## src/rtl/fifo_arb_pkg.sv

```systemverilog
// Shared types and width helpers for the FIFO write-port arbiter.
// Pure declarations: no latency, no flow control.
package fifo_arb_pkg;

  typedef enum logic {IDLE, BURST} arb_state_t;

  // Requester index width; a single requester still needs one bit.
  function automatic int idx_w(input int num_req);
    return (num_req > 1) ? $clog2(num_req) : 1;
  endfunction

  // Beat counter must be able to hold MAX_BURST itself.
  function automatic int cnt_w(input int max_burst);
    return $clog2(max_burst + 1);
  endfunction

endpackage

```

## src/rtl/fifo_wr_arbiter_if.sv

```systemverilog
// Requester-side and FIFO-write-side signals of the arbiter, bundled.
// master = arbiter view; slave = producers/FIFO environment view.
interface fifo_wr_arbiter_if
  import fifo_arb_pkg::*;
#(
  parameter int DATA_WIDTH = 8,
  parameter int NUM_REQ    = 4
);
  localparam int IDX_W = idx_w(NUM_REQ);

  logic [NUM_REQ-1:0]            req_valid;
  logic [NUM_REQ*DATA_WIDTH-1:0] req_data;
  logic [NUM_REQ-1:0]            req_last;
  logic [NUM_REQ-1:0]            req_ready;
  logic                          w_en;
  logic [DATA_WIDTH-1:0]         data_in;
  logic                          full;
  logic                          write_error;
  logic [IDX_W-1:0]              grant_id;
  logic                          busy;
  logic                          err_sticky;

  modport master (
    input  req_valid, req_data, req_last, full, write_error,
    output req_ready, w_en, data_in, grant_id, busy, err_sticky
  );

  modport slave (
    output req_valid, req_data, req_last, full, write_error,
    input  req_ready, w_en, data_in, grant_id, busy, err_sticky
  );

endinterface

```

## src/rtl/fifo_wr_arbiter_rr_pick.sv

```systemverilog
// Combinational round-robin pick: first set bit of req at or after rr_ptr, wrapping.
// Zero latency; idx is meaningless when found is low.
module rr_pick #(
  parameter int NUM_REQ = 4,
  parameter int IDX_W   = 2
) (
  input  logic [NUM_REQ-1:0] req,
  input  logic [IDX_W-1:0]   rr_ptr,
  output logic               found,
  output logic [IDX_W-1:0]   idx
);

  int cand;

  // Scan farthest-first so the nearest candidate to rr_ptr is written last.
  always_comb begin
    found = |req;
    idx   = rr_ptr;
    cand  = 0;
    for (int k = NUM_REQ - 1; k >= 0; k--) begin
      cand = int'(rr_ptr) + k;
      if (cand >= NUM_REQ) cand = cand - NUM_REQ;
      if (req[cand]) idx = IDX_W'(cand);
    end
  end

endmodule

```

## src/rtl/fifo_wr_arbiter.sv

```systemverilog
// Round-robin burst arbiter for the FIFO write port; data_in/w_en are zero-latency muxes.
// One IDLE cycle between bursts; full stalls the granted requester without losing the grant.
module fifo_wr_arbiter
  import fifo_arb_pkg::*;
#(
  parameter int DATA_WIDTH = 8,
  parameter int NUM_REQ    = 4,
  parameter int MAX_BURST  = 4
) (
  input  logic               w_clk,
  input  logic               wrst_n,
  fifo_wr_arbiter_if.master  bus
);

  localparam int IDX_W = idx_w(NUM_REQ);
  localparam int CNT_W = cnt_w(MAX_BURST);

  arb_state_t       state, state_nxt;
  logic [IDX_W-1:0] rr_ptr, rr_ptr_nxt;
  logic [IDX_W-1:0] grant_id, grant_nxt;
  logic [CNT_W-1:0] beat_cnt, cnt_nxt;
  logic             err_sticky;

  logic             pick_found;
  logic [IDX_W-1:0] pick_idx;
  logic             g_valid, g_last, in_burst;
  logic [IDX_W-1:0] ptr_after;

  rr_pick #(.NUM_REQ(NUM_REQ), .IDX_W(IDX_W)) u_pick (
    .req    (bus.req_valid),
    .rr_ptr (rr_ptr),
    .found  (pick_found),
    .idx    (pick_idx)
  );

  assign g_valid   = bus.req_valid[grant_id];
  assign g_last    = bus.req_last[grant_id];
  assign ptr_after = (grant_id == IDX_W'(NUM_REQ - 1)) ? '0 : grant_id + 1'b1;
  assign in_burst  = wrst_n && (state == BURST);

  always_comb begin
    state_nxt  = state;
    rr_ptr_nxt = rr_ptr;
    grant_nxt  = grant_id;
    cnt_nxt    = beat_cnt;
    case (state)
      IDLE: begin
        if (pick_found) begin
          state_nxt = BURST;
          grant_nxt = pick_idx;
          cnt_nxt   = '0;
        end
      end
      BURST: begin
        if (!g_valid) begin
          state_nxt  = IDLE;
          rr_ptr_nxt = ptr_after;
        end else if (!bus.full) begin
          cnt_nxt = beat_cnt + 1'b1;
          if (g_last || beat_cnt == CNT_W'(MAX_BURST - 1)) begin
            state_nxt  = IDLE;
            rr_ptr_nxt = ptr_after;
          end
        end
      end
      default: state_nxt = IDLE;
    endcase
  end

  // Outputs are gated by wrst_n so they drop the instant reset asserts.
  always_comb begin
    bus.req_ready = '0;
    bus.w_en      = 1'b0;
    bus.data_in   = '0;
    if (in_burst) begin
      bus.req_ready[grant_id] = !bus.full;
      bus.w_en                = g_valid && !bus.full;
      bus.data_in             = bus.req_data[grant_id*DATA_WIDTH +: DATA_WIDTH];
    end
  end

  assign bus.busy       = in_burst;
  assign bus.grant_id   = grant_id;
  assign bus.err_sticky = err_sticky;

  always_ff @(posedge w_clk or negedge wrst_n) begin
    if (!wrst_n) begin
      state      <= IDLE;
      rr_ptr     <= '0;
      grant_id   <= '0;
      beat_cnt   <= '0;
      err_sticky <= 1'b0;
    end else begin
      state      <= state_nxt;
      rr_ptr     <= rr_ptr_nxt;
      grant_id   <= grant_nxt;
      beat_cnt   <= cnt_nxt;
      err_sticky <= err_sticky | bus.write_error;
    end
  end

endmodule

```

## src/flat_wrapper.sv

```systemverilog
// flat-port wrapper written by rule: the top's interface ports become plain ports
module fifo_wr_arbiter_flat import fifo_arb_pkg::*;
#(
  parameter int DATA_WIDTH = 8,
  parameter int NUM_REQ    = 4,
  parameter int MAX_BURST  = 4
)
  (w_clk, wrst_n, bus_req_valid, bus_req_data, bus_req_last, bus_full, bus_write_error, bus_req_ready, bus_w_en, bus_data_in, bus_grant_id, bus_busy, bus_err_sticky);
  fifo_wr_arbiter_if #(.DATA_WIDTH(DATA_WIDTH), .NUM_REQ(NUM_REQ)) bus_i ();
  input  logic w_clk;
  input  logic wrst_n;
  input wire logic [$bits(bus_i.req_valid)-1:0] bus_req_valid;
  input wire logic [$bits(bus_i.req_data)-1:0] bus_req_data;
  input wire logic [$bits(bus_i.req_last)-1:0] bus_req_last;
  input wire logic [$bits(bus_i.full)-1:0] bus_full;
  input wire logic [$bits(bus_i.write_error)-1:0] bus_write_error;
  output wire logic [$bits(bus_i.req_ready)-1:0] bus_req_ready;
  output wire logic [$bits(bus_i.w_en)-1:0] bus_w_en;
  output wire logic [$bits(bus_i.data_in)-1:0] bus_data_in;
  output wire logic [$bits(bus_i.grant_id)-1:0] bus_grant_id;
  output wire logic [$bits(bus_i.busy)-1:0] bus_busy;
  output wire logic [$bits(bus_i.err_sticky)-1:0] bus_err_sticky;
  assign bus_i.req_valid = bus_req_valid;
  assign bus_i.req_data = bus_req_data;
  assign bus_i.req_last = bus_req_last;
  assign bus_i.full = bus_full;
  assign bus_i.write_error = bus_write_error;
  assign bus_req_ready = bus_i.req_ready;
  assign bus_w_en = bus_i.w_en;
  assign bus_data_in = bus_i.data_in;
  assign bus_grant_id = bus_i.grant_id;
  assign bus_busy = bus_i.busy;
  assign bus_err_sticky = bus_i.err_sticky;
  fifo_wr_arbiter #(.DATA_WIDTH(DATA_WIDTH), .NUM_REQ(NUM_REQ), .MAX_BURST(MAX_BURST)) u_core (.w_clk(w_clk), .wrst_n(wrst_n), .bus(bus_i));
endmodule
```

## config.mk

```make
export PLATFORM = ihp-sg13g2
export DESIGN_NAME = fifo_wr_arbiter_flat
export DESIGN_NICKNAME = d
export VERILOG_FILES = /design/src/rtl/fifo_arb_pkg.sv /design/src/rtl/fifo_wr_arbiter_if.sv /design/src/rtl/fifo_wr_arbiter_rr_pick.sv /design/src/rtl/fifo_wr_arbiter.sv /design/src/flat_wrapper.sv
export SDC_FILE = /design/constraint.sdc
export NUM_CORES = 1
export LEC_CHECK = 0
export ABC_AREA = 1
export ABC_CLOCK_PERIOD_IN_PS = 1100
export BUFFER_PORTS_ARGS = -buffer_cell sg13g2_buf_2
export CORE_UTILIZATION = 40
export CTS_CLUSTER_DIAMETER = 50
export CTS_CLUSTER_SIZE = 4
export DETAILED_ROUTE_END_ITERATION = 6
export PLACE_DENSITY = 0.79
export SYNTH_ARGS = -nofsm -noshare
export SYNTH_HDL_FRONTEND = slang
export SYNTH_SLANG_ARGS = --single-unit
```

## constraint.sdc

```tcl
create_clock -name w_clk -period 1.1 [get_ports w_clk]
set_input_delay 0.22 -clock w_clk [delete_from_list [all_inputs] [get_ports w_clk]]
set_output_delay 0.22 -clock w_clk [all_outputs]
set_load 0.05 [all_outputs]
```

## ihp-sg13g2_excerpts/config.mk

```make
# Excerpt of ihp-sg13g2/config.mk
# A value set with ?= is a default, which the design's own settings replace.
export DONT_USE_CELLS += \
sg13g2_lgcp_1 \
sg13g2_sighold \
sg13g2_slgcp_1 \
sg13g2_dfrbp_2
export IO_PLACER_V ?= Metal2
export IO_PLACER_H ?= Metal3
export MIN_ROUTING_LAYER    ?= Metal2
export MAX_ROUTING_LAYER    ?= Metal5
```

## ihp-sg13g2_excerpts/tech.lef

```lef
# Excerpt of ihp-sg13g2/lef/sg13g2_tech.lef
LAYER Metal2
  TYPE ROUTING ;
  DIRECTION VERTICAL ;
  PITCH 0.48 ;
  WIDTH 0.20 ;
END Metal2
LAYER Metal3
  TYPE ROUTING ;
  DIRECTION HORIZONTAL ;
  PITCH 0.42 ;
  WIDTH 0.20 ;
END Metal3
LAYER Metal4
  TYPE ROUTING ;
  DIRECTION VERTICAL ;
  PITCH 0.48 ;
  WIDTH 0.20 ;
END Metal4
LAYER Metal5
  TYPE ROUTING ;
  DIRECTION HORIZONTAL ;
  PITCH 0.42 ;
  WIDTH 0.20 ;
END Metal5
# Excerpt of ihp-sg13g2/lef/sg13g2_stdcell.lef
SITE CoreSite
  CLASS CORE ;
  SIZE 0.48 BY 3.78 ;
END CoreSite
```

## ihp-sg13g2_excerpts/setRC.tcl

```tcl
# Excerpt of ihp-sg13g2/setRC.tcl
# kohm/um and pF/um, for estimates until the routed wires are extracted.
set_layer_rc -layer Metal2 -resistance 2.53519E-03 -capacitance 1.69121E-04
set_layer_rc -layer Metal3 -resistance 1.54329E-03 -capacitance 1.82832E-04
set_layer_rc -layer Metal4 -resistance 6.31424E-04 -capacitance 1.66454E-04
set_layer_rc -layer Metal5 -resistance 6.84051E-04 -capacitance 8.57431E-05
set_wire_rc -signal -resistance 2.07259E-03 -capacitance 1.73072E-04
set_wire_rc -clock -resistance 2.48603E-03 -capacitance 1.44812E-04
```

## ihp-sg13g2_excerpts/cells.lib

```liberty
/* Excerpt of the cell library that the flow read, with its values unchanged. Cells: for some kinds
   of gate, the type with the most instances after synthesis of run 1. It also covers part of the
   worst setup path after synthesis of run 1. Some of that path's arcs have their delay table, with
   only the index points near the path's slews and loads. Where several tables fit an arc's edges,
   the slowest sets its delay; tables that set no delay on this path are left out. The other tables
   are samples, cut to their first index points. Other cells, attributes and tables are omitted. */
/* ihp-sg13g2/lib/sg13g2_stdcell_typ_1p20V_25C.lib */
library (sg13g2_stdcell_typ_1p20V_25C) {
  delay_model : table_lookup;
  capacitive_load_unit (1,pf);
  leakage_power_unit : "1pW";
  time_unit : "1ns";
  voltage_unit : "1V";
  nom_temperature : 25;
  nom_voltage : 1.2;
  operating_conditions (sg13g2_stdcell_typ_1p20V_25C) {
    process : 1;
    temperature : 25;
    voltage : 1.2;
  }
  power_lut_template (POWER_7x7ds1) {
    variable_1 : input_transition_time;
    variable_2 : total_output_net_capacitance;
  }
  lu_table_template (TIMING_DELAY_7x7ds1) {
    variable_1 : input_net_transition;
    variable_2 : total_output_net_capacitance;
  }
  cell (sg13g2_a21oi_1) {
    area : 9.072;
    pin (Y) {
      direction : "output";
      function : "!((A1*A2)+B1)";
      timing () {
        related_pin : "A2";
        timing_sense : negative_unate;
        timing_type : combinational;
        cell_rise (TIMING_DELAY_7x7ds1) {
          index_1 ("0.0186, 0.0966");
          index_2 ("0.0234, 0.039, 0.0648");
          values ( \
            "0.186451, 0.276798, 0.42621", \
            "0.219637, 0.310125, 0.459486" \
          );
        }
      }
    }
    pin (A1) {
      direction : "input";
      capacitance : 0.00301392;
    }
    pin (A2) {
      direction : "input";
      capacitance : 0.00304949;
    }
    pin (B1) {
      direction : "input";
      capacitance : 0.00287829;
    }
  }
  cell (sg13g2_a22oi_1) {
    area : 10.8486;
    cell_leakage_power : 138.865;
    pin (Y) {
      direction : "output";
      function : "!((A1*A2)+(B1*B2))";
      timing () {
        related_pin : "A1";
        timing_sense : negative_unate;
        timing_type : combinational;
        when : "(A2 * B1)";
        cell_fall (TIMING_DELAY_7x7ds1) {
          index_1 ("0.0966, 0.174");
          index_2 ("0.001, 0.0234");
          values ( \
            "0.0760862, 0.181709", \
            "0.0964667, 0.219119" \
          );
        }
      }
      internal_power () {
        related_pin : "B2";
        rise_power (POWER_7x7ds1) {
          index_1 ("0.0186, 0.0966, 0.174");
          index_2 ("0.001, 0.0234");
          values ( \
            "0.00281697, 0.00308297", \
            "0.0025287, 0.00283682", \
            "0.00258575, 0.00281569" \
          );
        }
      }
    }
    pin (A1) {
      direction : "input";
      capacitance : 0.00310361;
    }
    pin (A2) {
      direction : "input";
      capacitance : 0.00309569;
    }
    pin (B1) {
      direction : "input";
      capacitance : 0.00303787;
    }
    pin (B2) {
      direction : "input";
      capacitance : 0.00301539;
    }
  }
  cell (sg13g2_buf_1) {
    area : 7.2576;
    pin (X) {
      direction : "output";
      function : "A";
      timing () {
        related_pin : "A";
        timing_sense : positive_unate;
        timing_type : combinational;
        cell_rise (TIMING_DELAY_7x7ds1) {
          index_1 ("0.0966, 0.174");
          index_2 ("0.001, 0.0234, 0.039, 0.0648");
          values ( \
            "0.0829743, 0.149228, 0.192875, 0.26469", \
            "0.103788, 0.170779, 0.214343, 0.286279" \
          );
        }
      }
    }
    pin (A) {
      direction : "input";
      capacitance : 0.00226339;
    }
  }
  cell (sg13g2_dfrbpq_1) {
    area : 48.9888;
    pin (Q) {
      direction : "output";
      function : "IQ";
      timing () {
        related_pin : "CLK";
        timing_sense : non_unate;
        timing_type : rising_edge;
        cell_fall (TIMING_DELAY_7x7ds1) {
          index_1 ("0.0186, 0.0966");
          index_2 ("0.039, 0.0648, 0.108");
          values ( \
            "0.243731, 0.300859, 0.396453", \
            "0.281603, 0.338701, 0.434144" \
          );
        }
      }
    }
    pin (CLK) {
      direction : "input";
      capacitance : 0.00276968;
    }
    pin (D) {
      direction : "input";
      capacitance : 0.00141962;
    }
    pin (RESET_B) {
      direction : "input";
      capacitance : 0.00508666;
    }
    ff (IQ,IQN) {
      clear : "RESET_B'";
      clocked_on : "CLK";
      next_state : "D";
    }
  }
  cell (sg13g2_inv_1) {
    area : 5.4432;
    cell_leakage_power : 63.0032;
    pin (Y) {
      direction : "output";
      function : "!(A)";
    }
    pin (A) {
      direction : "input";
      capacitance : 0.00286745;
    }
  }
  cell (sg13g2_nand2_1) {
    area : 7.2576;
    cell_leakage_power : 81.2456;
    pin (Y) {
      direction : "output";
      function : "!(A*B)";
      internal_power () {
        related_pin : "B";
        rise_power (POWER_7x7ds1) {
          index_1 ("0.0186, 0.0966, 0.174");
          index_2 ("0.001, 0.0234, 0.039");
          values ( \
            "0.00191815, 0.00206323, 0.00203896", \
            "0.00176814, 0.00192937, 0.00193448", \
            "0.00188254, 0.00186873, 0.00190522" \
          );
        }
      }
    }
    pin (A) {
      direction : "input";
      capacitance : 0.00288593;
    }
    pin (B) {
      direction : "input";
      capacitance : 0.00297812;
    }
  }
  cell (sg13g2_nor2_1) {
    area : 7.2576;
    cell_leakage_power : 82.9235;
    pin (Y) {
      direction : "output";
      function : "!(A+B)";
      timing () {
        related_pin : "B";
        timing_sense : negative_unate;
        timing_type : combinational;
        cell_rise (TIMING_DELAY_7x7ds1) {
          index_1 ("0.174, 0.3294");
          index_2 ("0.001, 0.0234, 0.039");
          values ( \
            "0.0706742, 0.236449, 0.327929", \
            "0.0875366, 0.294866, 0.395804" \
          );
        }
      }
    }
    pin (A) {
      direction : "input";
      capacitance : 0.00304068;
    }
    pin (B) {
      direction : "input";
      capacitance : 0.00291906;
    }
  }
}
```

* Word-level counts from Yosys, hierarchy flattened
Index checks and enable logic that the tools add are counted.
Storage, ports and cells: register bits 9, latch bits 0, RAM bits 0, memory bits (read-only) 0, input port bits 44, output and inout bits 17, logic and storage cells 86, memories kept 0
Operators by class: $add $sub $neg 9, multipliers 0, divide/modulo/power cells 0, order comparisons 10, equality and inequality tests 7, shift-type cells 1, multiplexer cells 42, bitwise gates (word level) 3, reduce and logical (&&, ||, !) cells 9
Operators with widths (number):
- 32-bit by 4-bit < comparator with 1-bit output, second input constant | 4
- 32-bit two-way mux | 4
- 32-bit by 6-bit variable part select with 8-bit output | 1
- 1-bit two-way mux | 16
- 2-bit two-way mux | 8
- 1-bit binary-select mux with 2-bit select | 6
- 3-bit by 3-bit subtractor with 4-bit output, second input constant | 3
- 3-bit greater-or-equal comparator, second input constant | 3
- 3-bit two-way mux | 3
- 8-bit two-way mux | 1
- 2-bit inequality test, second input constant | 4
- 2-bit by 2-bit adder with 3-bit output, second input constant | 2
- 3-bit case mux with 2 select lines | 1
- 3-bit AND reduction | 2
- 4-bit AND | 1
- 4-bit two-way mux | 1
- 4-bit OR reduction | 1
- 2-bit by 3-bit subtractor with 4-bit output, second input constant | 1
- 2-bit by 1-bit adder with 3-bit output, second input constant | 1
- 3-bit by 1-bit adder with 3-bit output, second input constant | 1
- 3-bit by 2-bit == test with 1-bit output, second input constant | 1
- 2-bit by 3-bit greater-or-equal comparator with 1-bit output, second input constant | 1
- 1-bit logical AND | 3
- 2-bit by 3-bit < comparator with 1-bit output, second input constant | 1
- other kinds (11) | 11

* Depth between registers and ports, before layout
Gate-level depths: netlist of run 1.
depth in word-level cells 10, gate-level depth with buffers 13, depth with buffers taken out 12

* Cells and area by module
A second synthesis of run 1 with hierarchy kept.
Unflattened totals: cells, all modules 139, area, all modules 1703.1 sq um
Modules (own cells, without submodules):
- fifo_wr_arbiter | times used 1, cells an instance 97, area an instance 1247.7 sq um, seq. area each 440.9 sq um
- rr_pick | times used 1, cells an instance 42, area an instance 455.4 sq um, seq. area each 0.0 sq um

* Worst setup path after synthesis of run 1
OpenSTA, ideal clock, no wires.
path type register to output, start reg u_core.grant_id[0] (netlist: u_core.bus.grant_id[0]), end out bus_data_in[0], arrival time 1.054 ns, required time 0.880 ns, setup slack -0.174 ns, cell stages (with the launch flop) 5, buffers on the path 1, cells stage by stage dfrbpq_1 nor2_1 buf_1 a22oi_1 a21oi_1
On the way: word-level cells in the longest chain between the ends 2
RTL lines:
- from (decl) | RTL line fifo_wr_arbiter.sv:20 | logic [IDX_W-1:0] grant_id, grant_nxt;
- from (signal assigned) | RTL line fifo_wr_arbiter.sv:96 | grant_id <= grant_nxt;
- 32-bit by 6-bit variable part select with 8-bit output | RTL line fifo_wr_arbiter.sv:78 | bus.data_in = bus.req_data[grant_id*DATA_WIDTH +: DATA_WIDTH];
- 8-bit two-way mux | RTL line fifo_wr_arbiter.sv:75 | if (in_burst) begin
- to (decl) | RTL line flat_wrapper.sv:19 | output wire logic [$bits(bus_i.data_in)-1:0] bus_data_in;
Every way passes these cells.

* Worst setup path in the final report of run 1
start reg u_core.grant_id[1] (netlist: u_core.bus.grant_id[1]), end out bus_data_in[2]
The elaborated chain is that of the path after synthesis.

* The excerpt's cells in the synthesized netlist of run 1
Instances and area:
- nand2_1 | number 30, area of all instances 217.7 sq um
- a22oi_1 | number 18, area of all instances 195.3 sq um
- a21oi_1 | number 15, area of all instances 136.1 sq um
- nor2_1 | number 14, area of all instances 101.6 sq um
- inv_1 | number 11, area of all instances 59.9 sq um
- dfrbpq_1 | number 9, area of all instances 440.9 sq um
- buf_1 | number 1, area of all instances 7.3 sq um
- types not in the excerpt (20) | number 43, area of all instances 475.4 sq um
- total | number 141, area of all instances 1634.1 sq um

* Worst setup path after synthesis of run 1, arc by arc
OpenSTA, ideal clock, no wires.
Start of the path: path type register to output, clock arrival at the launching flip-flop 0.0000 ns
Arcs:
- dfrbpq_1 | timing arc CLK->Q, edges rise->fall, input slew 0.0000 ns, load capacitance 0.0667 pF, cell delay 0.2961 ns
- nor2_1 | timing arc B->Y, edges fall->rise, input slew 0.2077 ns, load capacitance 0.0082 pF, cell delay 0.1302 ns
- buf_1 | timing arc A->X, edges rise->rise, input slew 0.1144 ns, load capacitance 0.0300 pF, cell delay 0.1725 ns
- a22oi_1 | timing arc A1->Y, edges rise->fall, input slew 0.1305 ns, load capacitance 0.0030 pF, cell delay 0.0951 ns
- a21oi_1 | timing arc A2->Y, edges fall->rise, input slew 0.0634 ns, load capacitance 0.0500 pF, cell delay 0.3596 ns
End of the path: arrival time 1.0535 ns, required time 0.8800 ns, setup slack -0.1735 ns

==> key figures, run 1 <==
STA
  • Worst relative slew slack: 91.2%
  • Fmax: 0.849 GHz
  • Minimum clock period: 1.18 ns
  • Worst Skew: 0.00319 ns
  • RSZ-0062 raised after global routing: yes
  • Max-fanout violation count: 0
  • Hold Vio Cnt, Final: 0
  • Worst Tran Pin Value: 0.220 ns
  • Final-report setup violation count: 9
  • Setup TNS: -0.442 ns
  • Final worst path period share: 107%
  • Max-slew violations: 0
  • Final worst-path setup slack: -0.0775 ns

Route
  • DRT Pass-1 Iters: 4
  • DRC Markers: 0
  • Drt initial violations: 146
  • Final ANT Viol Nets: 0
  • Post-DR vias/cell: 5.87
  • Vias: 1,321
  • WL/cell: 26.0 microns
  • WL final: 5850 microns

GRT
  • Busiest grt layer: Metal2
  • Initial antenna violation count: 0
  • Metal3 Usage GRT: 13.8%
  • Global Route Metal2 Usage: 19.9%
  • Metal4 GRT Util: 0.667%
  • First-pass GRT wire length: 8780 microns
  • Gr ovfl total: 0
  • Vias in the first global route: 1,320
  • Largest net degree at the start of global routing: 9
  • Gr usage total: 8.39%

Critical path
  • CP Cell Sequence: inv_4 > nor2_2 > buf_2 > a22oi_1 > a21oi_2 > buf_8
  • Critical Path End Type: primary output
  • Slowest stage cell, crit path: dfrbpq_2
  • Worst setup SP type: flop
  • Worst EP arrival: 0.96 ns
  • CP Buf/Inv Count: 3
  • Worst Setup Path Type: reg2out
  • CP max stage delay: 0.23 ns
  • Worst EP required: 0.88 ns
  • CP Max Fanout: 4
  • Top delay family on crit path: buffers and inverters

Clock network
  • Clock Path Buffers: 2
  • CTS tree: built
  • CTS sink count: 9
  • Htree depth: 1
  • CTS buffer count: 3
  • Clock transition at path regs: 0.06 ns
  • CTS hold repair buffers: 0
  • Worst-Skew Late Latency: 0.16 ns
  • Clk root buf: buf_2

Die
  • Die Y: 98.9 microns
  • Effective utilization at floorplan: 42.7%
  • I/O Pins: 61
  • Tapcells: 0
  • Die width: 98.9 microns
  • Core Region: 3830 sq um
  • DIE AREA: 9790 sq um
  • Row count: 16

Place
  • Input/output buffers: 60
  • Placed wire-length estimate: 4480 microns
  • Final GP Congestion: 0.615
  • Placed Instance Area: 2270 sq um
  • Placed Cells: 210

Pwr
  • Reg power frac: 25.5%
  • Pwr/cell area: 1130 nW/um^2
  • Max VDD drop: 0.0144 V
  • Leak: 97.3 nW
  • Net Switching: 0.00141 W
  • Sw Share: 46.5%
  • Comb pwr share: 70.3%
  • Pwr Total: 0.00303 W
  • Clk pwr share: 4.2%
  • Cell Int Power: 0.00162 W

Worst hold path
  • Min-Delay Path Class: in2reg

Run status
  • Failing checks: setup timing
  • Outcome: finished, violations left

Run
  • Number of max-cap violations: 0

Cells and area
  • Fillers: 194
  • Final net count: 270
  • Share of cells above drive strength 1: 50.2%
  • Non-Filler Instances: 225
  • Area grow syn2layout: 64.0%
  • Ant. Diodes: 0
  • Post-route design area: 2680 sq um

Logic synthesis
  • Synth warnings: 1
  • Synth unique cells: 27
  • Syn Inst Count: 141
  • Synth Register Bits: 9
  • Syn Nets: 185
  • Synthesized area: 1630 sq um
  • Sequential share of the synthesized area: 27.0%
  • Post-Syn Area per Cell: 11.6 sq um
==> per-layer routing <==
metal / wire [microns] / vias up / share of wire, %
Metal1: - / 652 / -
Metal2: 2720 / 606 / 47
Metal3: 2790 / 63 / 48
Metal4: 333 / 0 / 5.7
Metal5: 0 / - / 0
==> placed cells by master, fill, tap and decap left out, drive strengths merged <==
cell type   n
a21oi      15
nor2b       4
and2        3
o21ai       4
xnor2       1
nand2      36
nor2       17
nor3        2
buf        87
dfrbpq      9
xor2        1
a221oi      1
nand2b      1
or2         3
a22oi      18
a21o        1
nor4        1
nand3       6
inv        15
==> what timing repair did <==
item	CTS	global route
resized for setup	39	14
setup buffers	6	6
gates cloned	0	0
setup endpoints to repair	13	19
pin swaps	6	9
==> path summary, 6_finish.rpt <==
check	startpoint	end	slack [ns]	depth (start not counted)
max in group asynchronous	wrst_n	u_core.beat_cnt[1]	0.57	2
worst max register to register	u_core.bus.grant_id[1]	u_core.beat_cnt[1]	0.07	9
min in group asynchronous	wrst_n	u_core.bus.err_sticky	0.25	1
worst max-delay path	u_core.bus.grant_id[1]	bus_data_in[2]	-0.08	6
worst min-delay path	bus_write_error	u_core.bus.err_sticky	0.23	2
worst min register to register	u_core.beat_cnt[0]	u_core.beat_cnt[0]	0.31	1
==> cell type report <==
cell class / instances / area [sq um] / share of cell area [%]
Clock inverter: 1 / 5.44 / 0.203
Timing Repair Buffer: 84 / 974 / 36.3
Inverter: 14 / 96.2 / 3.59
Sequential cell: 9 / 450 / 16.8
Multi-Input combinational cell: 114 / 1130 / 42.1
Clock buffer: 3 / 27.2 / 1.01
==> power by group through the flow <==
stage / clock network [W] / logic (W) / registers [W]
after floorplan: 0 / 0.00126 / 0.000773
after global placement: 0 / 0.00161 / 0.000750
after detailed placement: 0 / 0.00168 / 0.000765
after CTS: 0.000133 / 0.00199 / 0.000767
after global routing: 0.000148 / 0.00229 / 0.000793
final: 0.000129 / 0.00213 / 0.000773
==> cells by family after synthesis <==
family	after synthesis	synth area share (%)
compound gates	39	24.2
flops	9	27.0
xor+xnor	2	1.78
simple gates	73	37.2
buf+inv	18	9.88
==> sequential cells by signal (all words and copies together), names as in the netlist <==
register / count
u_core.bus.grant_id: 2
u_core.bus.err_sticky: 1
u_core.beat_cnt: 3
u_core.rr_ptr: 2
u_core.state: 1
==> cells in the mapped netlist (all sizes together) <==
| cell | n | area share, % |
|---|---|---|
| buf | 4 | 4.7 |
| a221oi | 1 | 0.89 |
| nor3 | 2 | 1.6 |
| a22oi | 18 | 12 |
| inv | 14 | 5.2 |
| nor4 | 1 | 0.67 |
| and2 | 3 | 1.7 |
| or2 | 3 | 1.7 |
| o21ai | 4 | 2.2 |
| nand2 | 36 | 17 |
| a21oi | 15 | 8.3 |
| a21o | 1 | 0.78 |
| xor2 | 1 | 0.89 |
| nor2 | 17 | 8.2 |
| nand3 | 6 | 3.3 |
| xnor2 | 1 | 0.89 |
| nand2b | 1 | 0.56 |
| nor2b | 4 | 2.2 |
| dfrbpq | 9 | 27 |
==> metrics by stage <==
stage / worst slack [ns] / hold WS, ns / util [%]
2_1_floorplan: 0.00904 / 0.264 / -
3_3_place_gp: 0.0780 / 0.273 / 59.2
3_5_place_dp: 0.0292 / 0.288 / 59.2
4_1_cts: -0.0571 / 0.221 / 67.4
5_1_grt: -0.147 / 0.211 / 70.0
6_report: -0.0775 / 0.226 / 70.0
==> worst register-to-register path: stages, from the launching register on <==
cell and delay [ns]:
dfrbpq_2 0.23, inv_4 0.04, nand2_2 0.07, o21ai_1 0.12, nor2b_2 0.06, buf_2 0.08
a21o_1 0.13, nand2_2 0.06, nand3_1 0.08, nand2_1 0.04
No activity file was read; power rests on OpenSTA's default activity.
==> run 2: changes to the inputs <==
--- a/config.mk
+++ b/config.mk
@@ -8,11 +8,12 @@
 export ABC_AREA = 1
 export ABC_CLOCK_PERIOD_IN_PS = 1100
 export BUFFER_PORTS_ARGS = -buffer_cell sg13g2_buf_2
-export CORE_UTILIZATION = 40
+export CORE_UTILIZATION = 35
 export CTS_CLUSTER_DIAMETER = 50
 export CTS_CLUSTER_SIZE = 4
 export DETAILED_ROUTE_END_ITERATION = 6
-export PLACE_DENSITY = 0.79
+export PLACE_DENSITY = 0.71
+export SKIP_LAST_GASP = 1
 export SYNTH_ARGS = -nofsm -noshare
 export SYNTH_HDL_FRONTEND = slang
 export SYNTH_SLANG_ARGS = --single-unit
==> key figures, run 2 (synthesized netlist as in run 1, its figures left out) <==
Run status
  • Outcome: finished, violations left
  • Failing checks: setup timing

Pwr
  • Max VDD drop: 0.0156 V
  • Pwr Total: 0.00309 W
  • Leak: 126 nW
  • Pwr/cell area: 1130 nW/um^2

Clock network
  • Htree depth: 1
  • CTS buffer count: 3
  • CTS tree: built
  • Clock transition at path regs: 0.05 ns
  • CTS sink count: 9
  • Clock Path Buffers: 2
  • Worst-Skew Late Latency: 0.16 ns
  • Clk root buf: buf_2

Cells and area
  • Largest register by flop count: u_core.beat_cnt
  • Ant. Diodes: 0
  • Non-Filler Instances: 232
  • Area grow syn2layout: 67.0%
  • Final net count: 277
  • Commonest cells after routing, fill and taps aside: buf_2 (55), nand2_1 (26), buf_1 (21)
  • Share of cells above drive strength 1: 48.3%
  • Regs by FF count: u_core.beat_cnt x3, u_core.bus.grant_id x2, u_core.rr_ptr x2
  • Max FFs per register: 3
  • Commonest non-fill, non-tap cell in the layout: buf_2
  • Fillers: 237
  • Post-route design area: 2730 sq um

Critical path
  • CP Max Fanout: 4
  • CP max stage delay: 0.22 ns
  • Slowest stage cell, crit path: dfrbpq_2
  • Critical Path End Type: primary output
  • CP Cell Sequence: buf_2 > nor2_2 > nand2_1 > o21ai_1 > nor2b_1 > and2_2 > nor2_2 > buf_8
  • Worst setup SP type: flop
  • Critical Path Most Common Cell: nor2_2
  • Worst Setup Path Type: reg2out
  • Worst EP arrival: 1.01 ns
  • Worst EP required: 0.88 ns
  • Reg2reg path depth: 10

Place
  • Final GP Congestion: 0.619
  • Input/output buffers: 60
  • Placed wire-length estimate: 4230 microns
  • Placed Instance Area: 2290 sq um
  • Placed Cells: 210

STA
  • Max-fanout violation count: 0
  • Minimum clock period: 1.23 ns
  • Final worst-path setup slack: -0.131 ns
  • Worst Tran Pin Value: 0.303 ns
  • RSZ-0062 raised after global routing: yes
  • Setup TNS: -1.04 ns
  • Fmax: 0.812 GHz
  • Max-slew violations: 0
  • Final worst path period share: 112%
  • Worst Skew: 0.00888 ns
  • Hold Vio Cnt, Final: 0
  • Final-report setup violation count: 13
  • Worst relative slew slack: 87.9%

Route
  • Final ANT Viol Nets: 0
  • WL final: 5550 microns
  • Vias: 1,305
  • DRT Pass-1 Iters: 4
  • WL/cell: 23.9 microns
  • Drt initial violations: 52
  • Post-DR vias/cell: 5.63
  • DRC Markers: 0

Die
  • Row count: 17
  • Core Region: 4350 sq um
  • Effective utilization at floorplan: 37.6%
  • Die width: 103 microns
  • I/O Pins: 61
  • Die Y: 103 microns
  • Tapcells: 0
  • DIE AREA: 10,700 sq um

Worst hold path
  • WHS Path Cells: 2
  • Min-Delay Path Class: in2reg

GRT
  • Largest net degree at the start of global routing: 9
  • Vias in the first global route: 1,238
  • Initial antenna violation count: 0
  • First-pass GRT wire length: 7960 microns
  • Gr usage total: 6.77%
  • Gr ovfl total: 0

Run
  • Number of max-cap violations: 0
-- run 2: per-stage QoR --
stage | utilization [%] | hold slack, ns | worst slack [ns]
2_1_floorplan | - | 0.264 | 0.00904
3_3_place_gp | 52.6 | 0.273 | 0.0556
3_5_place_dp | 52.6 | 0.284 | 0.0462
4_1_cts | 58.5 | 0.226 | -0.0477
5_1_grt | 62.8 | 0.217 | -0.208
6_report | 62.8 | 0.232 | -0.131
-- run 2: layer usage --
metal	up-vias	track usage [%]	wire length [microns]
Metal1	666	-	-
Metal2	590	16.5	2820
Metal3	49	10.9	2500
Metal4	0	0.549	234
Metal5	-	0	0
-- run 2: layout make-up --
class | instances | area, sq um | area share (%)
Clock buffer | 3 | 27.2 | 0.997
Clock inverter | 1 | 5.44 | 0.199
Inverter | 14 | 94.3 | 3.46
Multi-Input combinational cell | 114 | 1130 | 41.3
Sequential cell | 9 | 446 | 16.3
Timing Repair Buffer | 91 | 1030 | 37.7
-- run 2: power breakdown --
part | total [W] | internal, W | switching [W]
clock network | 0.000130 | 0.0000570 | 0.0000731
registers | 0.000762 | 0.000643 | 0.000118
logic | 0.00220 | 0.000990 | 0.00121
total | 0.00309 | 0.00169 | 0.00140
-- run 2: final timing paths --
| kind | slack (ns) | start | end |
|---|---|---|---|
| setup / recovery | -0.13 | u_core.bus.grant_id[1] | bus_w_en |
| hold / removal | 0.23 | bus_write_error | u_core.bus.err_sticky |
| hold reg to reg | 0.31 | u_core.beat_cnt[0] | u_core.beat_cnt[0] |
| setup reg to reg | 0 | u_core.bus.grant_id[1] | u_core.rr_ptr[0] |
| max in group asynchronous | 0.56 | wrst_n | u_core.bus.err_sticky |
| min in group asynchronous | 0.26 | wrst_n | u_core.bus.grant_id[0] |
-- run 2: critical path, delay by kind of cell (launching register included) --
family	cells	cell delay, ns
simple gates	5	0.38
flops	1	0.22
buf+inv	2	0.19
compound gates	1	0.06
-- run 2: repair_timing --
action / in CTS / in global routing
resized for setup: 34 / 16
hold buffers: 0 / 0
endpoints found under the setup margin: 13 / 18
pin swaps: 8 / 12
setup buffers: 3 / 17
cloned: 0 / 0
==> run 3: changes to the inputs <==
--- a/config.mk
+++ b/config.mk
@@ -8,11 +8,12 @@
 export ABC_AREA = 1
 export ABC_CLOCK_PERIOD_IN_PS = 1100
 export BUFFER_PORTS_ARGS = -buffer_cell sg13g2_buf_2
-export CORE_UTILIZATION = 35
+export CORE_AREA = 18 18 81 84
 export CTS_CLUSTER_DIAMETER = 50
 export CTS_CLUSTER_SIZE = 4
 export DETAILED_ROUTE_END_ITERATION = 6
-export PLACE_DENSITY = 0.71
+export DIE_AREA = 0 0 99 102
+export PLACE_DENSITY = 0.82
 export SKIP_LAST_GASP = 1
 export SYNTH_ARGS = -nofsm -noshare
 export SYNTH_HDL_FRONTEND = slang
==> key figures, run 3 (synthesized netlist as in run 1, its figures left out) <==
Clock network
  • CTS buffer count: 3
  • Htree depth: 1
  • Clk root buf: buf_2
  • CTS hold repair buffers: 0
  • Clock transition at path regs: 0.05 ns
  • CTS tree: built
  • Clock Path Buffers: 2
  • Worst-Skew Late Latency: 0.15 ns
  • CTS sink count: 9

Cells and area
  • Area grow syn2layout: 67.0%
  • Commonest non-fill, non-tap cell in the layout: buf_2
  • Final net count: 276
  • Regs by FF count: u_core.beat_cnt x3, u_core.bus.grant_id x2, u_core.rr_ptr x2
  • Share of cells above drive strength 1: 48.1%
  • Max FFs per register: 3
  • Post-route core utilization: 68.1%
  • Largest register by flop count: u_core.beat_cnt
  • Fillers: 187
  • Post-route design area: 2730 sq um
  • Ant. Diodes: 0
  • Commonest cells after routing, fill and taps aside: buf_2 (53), nand2_1 (26), buf_1 (21)

Route
  • Top routing layer used: Metal4
  • Routed wl Metal4: 377 microns
  • Vias: 1,356
  • DRC Markers: 0
  • WL final: 5950 microns
  • Final ANT Viol Nets: 0
  • WL/cell: 25.7 microns
  • Post-DR vias/cell: 5.87
  • Drt initial violations: 77
  • DRT Pass-1 Iters: 4
  • Metal2 WL: 2640 microns
  • Metal3 WL: 2930 microns

STA
  • Hold Vio Cnt, Final: 0
  • Worst relative slew slack: 90.7%
  • Worst Tran Pin Value: 0.234 ns
  • Worst Skew: 0.00191 ns
  • Final worst path period share: 107%
  • Final worst-path setup slack: -0.0733 ns
  • Max-slew violations: 0
  • Max-fanout violation count: 0
  • Minimum clock period: 1.17 ns
  • Fmax: 0.852 GHz
  • Min Hold Slack: 0.237 ns
  • RSZ-0062 raised after global routing: yes
  • Final-report setup violation count: 9

Run status
  • Failing checks: setup timing
  • Outcome: finished, violations left

Die
  • I/O Pins: 61
  • Row count: 17
  • DIE AREA: 10,100 sq um
  • Core Region: 4010 sq um
  • Tapcells: 0
  • Die width: 99 microns
  • Die Y: 102 microns
  • Effective utilization at floorplan: 40.8%

Place
  • Placed wire-length estimate: 4080 microns
  • Input/output buffers: 60
  • Place WS: 0.0305 ns
  • Placed Instance Area: 2270 sq um
  • Final GP Congestion: 0.619

Pwr
  • Reg power frac: 25.6%
  • Max VDD drop: 0.0145 V
  • Comb pwr share: 70.4%
  • Clk pwr share: 4.0%
  • Net Switching: 0.00139 W
  • Leak: 111 nW
  • Pwr/cell area: 1120 nW/um^2
  • Sw Share: 45.4%
  • Cell Int Power: 0.00167 W

Worst hold path
  • Min-Delay Path Class: in2reg

Critical path
  • Worst EP required: 0.88 ns
  • Worst Setup Path Type: reg2out
  • Flop2flop setup slack: 0.04 ns
  • CP Max Fanout: 6
  • Worst setup SP type: flop
  • Critical Path End Type: primary output
  • Worst EP arrival: 0.95 ns

GRT
  • Initial antenna violation count: 0
  • Vias in the first global route: 1,299
  • First-pass GRT wire length: 8270 microns
  • Gr ovfl total: 0
  • Largest net degree at the start of global routing: 9
  • Gr usage total: 7.46%

Run
  • Number of max-cap violations: 0
==> run 3: cell types whose count changed in the layout (fill, tap and decap cells not counted), sizes merged <==
cell  change
buf       -1
==> run 3: worst paths after layout <==
kind | cells after the start | endpoint | startpoint
max | 7 | bus_data_in[0] | u_core.bus.grant_id[1]
min | 2 | u_core.bus.err_sticky | bus_write_error
max reg2reg | 10 | u_core.rr_ptr[0] | u_core.bus.grant_id[1]
min reg2reg | 1 | u_core.beat_cnt[0] | u_core.beat_cnt[0]
max in group asynchronous | 2 | u_core.beat_cnt[1] | wrst_n
min in group asynchronous | 1 | u_core.bus.grant_id[0] | wrst_n
==> run 3: what timing repair did <==
action	CTS	global route
gates cloned	0	0
gates resized for setup	36	14
pin swaps	5	8
endpoints found under the setup margin	13	18
setup buffers	9	12
hold endpoints to repair	0	0
==> run 3: power by group through the flow <==
stage | Combinational (W) | Clock [W] | Sequential, W
floorplan | 0.00126 | 0 | 0.000773
global placement | 0.00162 | 0 | 0.000768
detailed placement | 0.00166 | 0 | 0.000766
CTS | 0.00195 | 0.000122 | 0.000771
global route | 0.00231 | 0.000131 | 0.000796
finish | 0.00215 | 0.000121 | 0.000782
==> run 3: layout make-up <==
cell class | instances | area [sq um] | share of cell area (%)
multi-input cells | 114 | 1120 | 40.9
clock buffers | 3 | 27.2 | 0.997
clock inverters | 1 | 5.44 | 0.199
inverters | 14 | 96.2 | 3.52
repair buffers | 90 | 1040 | 37.9
flip-flops and latches | 9 | 448 | 16.4
==> run 3: per-layer routing <==
metal / vias to the layer above / GRT usage, %
Metal1: 664 / -
Metal2: 615 / 16.8
Metal3: 77 / 13.1
Metal4: 0 / 0.235
Metal5: - / 0
==> run 3: through the flow <==
stage          TNS (ns)  cells  power (W)
3_5_place_dp          0    209    0.00242
3_3_place_gp          0    209    0.00239
5_1_grt           -1.29    231    0.00324
4_1_cts          -0.149    222    0.00284
6_report         -0.544    231    0.00305
2_1_floorplan         0    141    0.00203
==> run 3: worst max-delay path, stage by stage (launching register included) <==
cell and delay [ns]:
dfrbpq_2 0.22, inv_4 0.04, nand2_2 0.07, inv_2 0.07, buf_8 0.09, a22oi_1 0.08
a21oi_2 0.11, buf_8 0.11
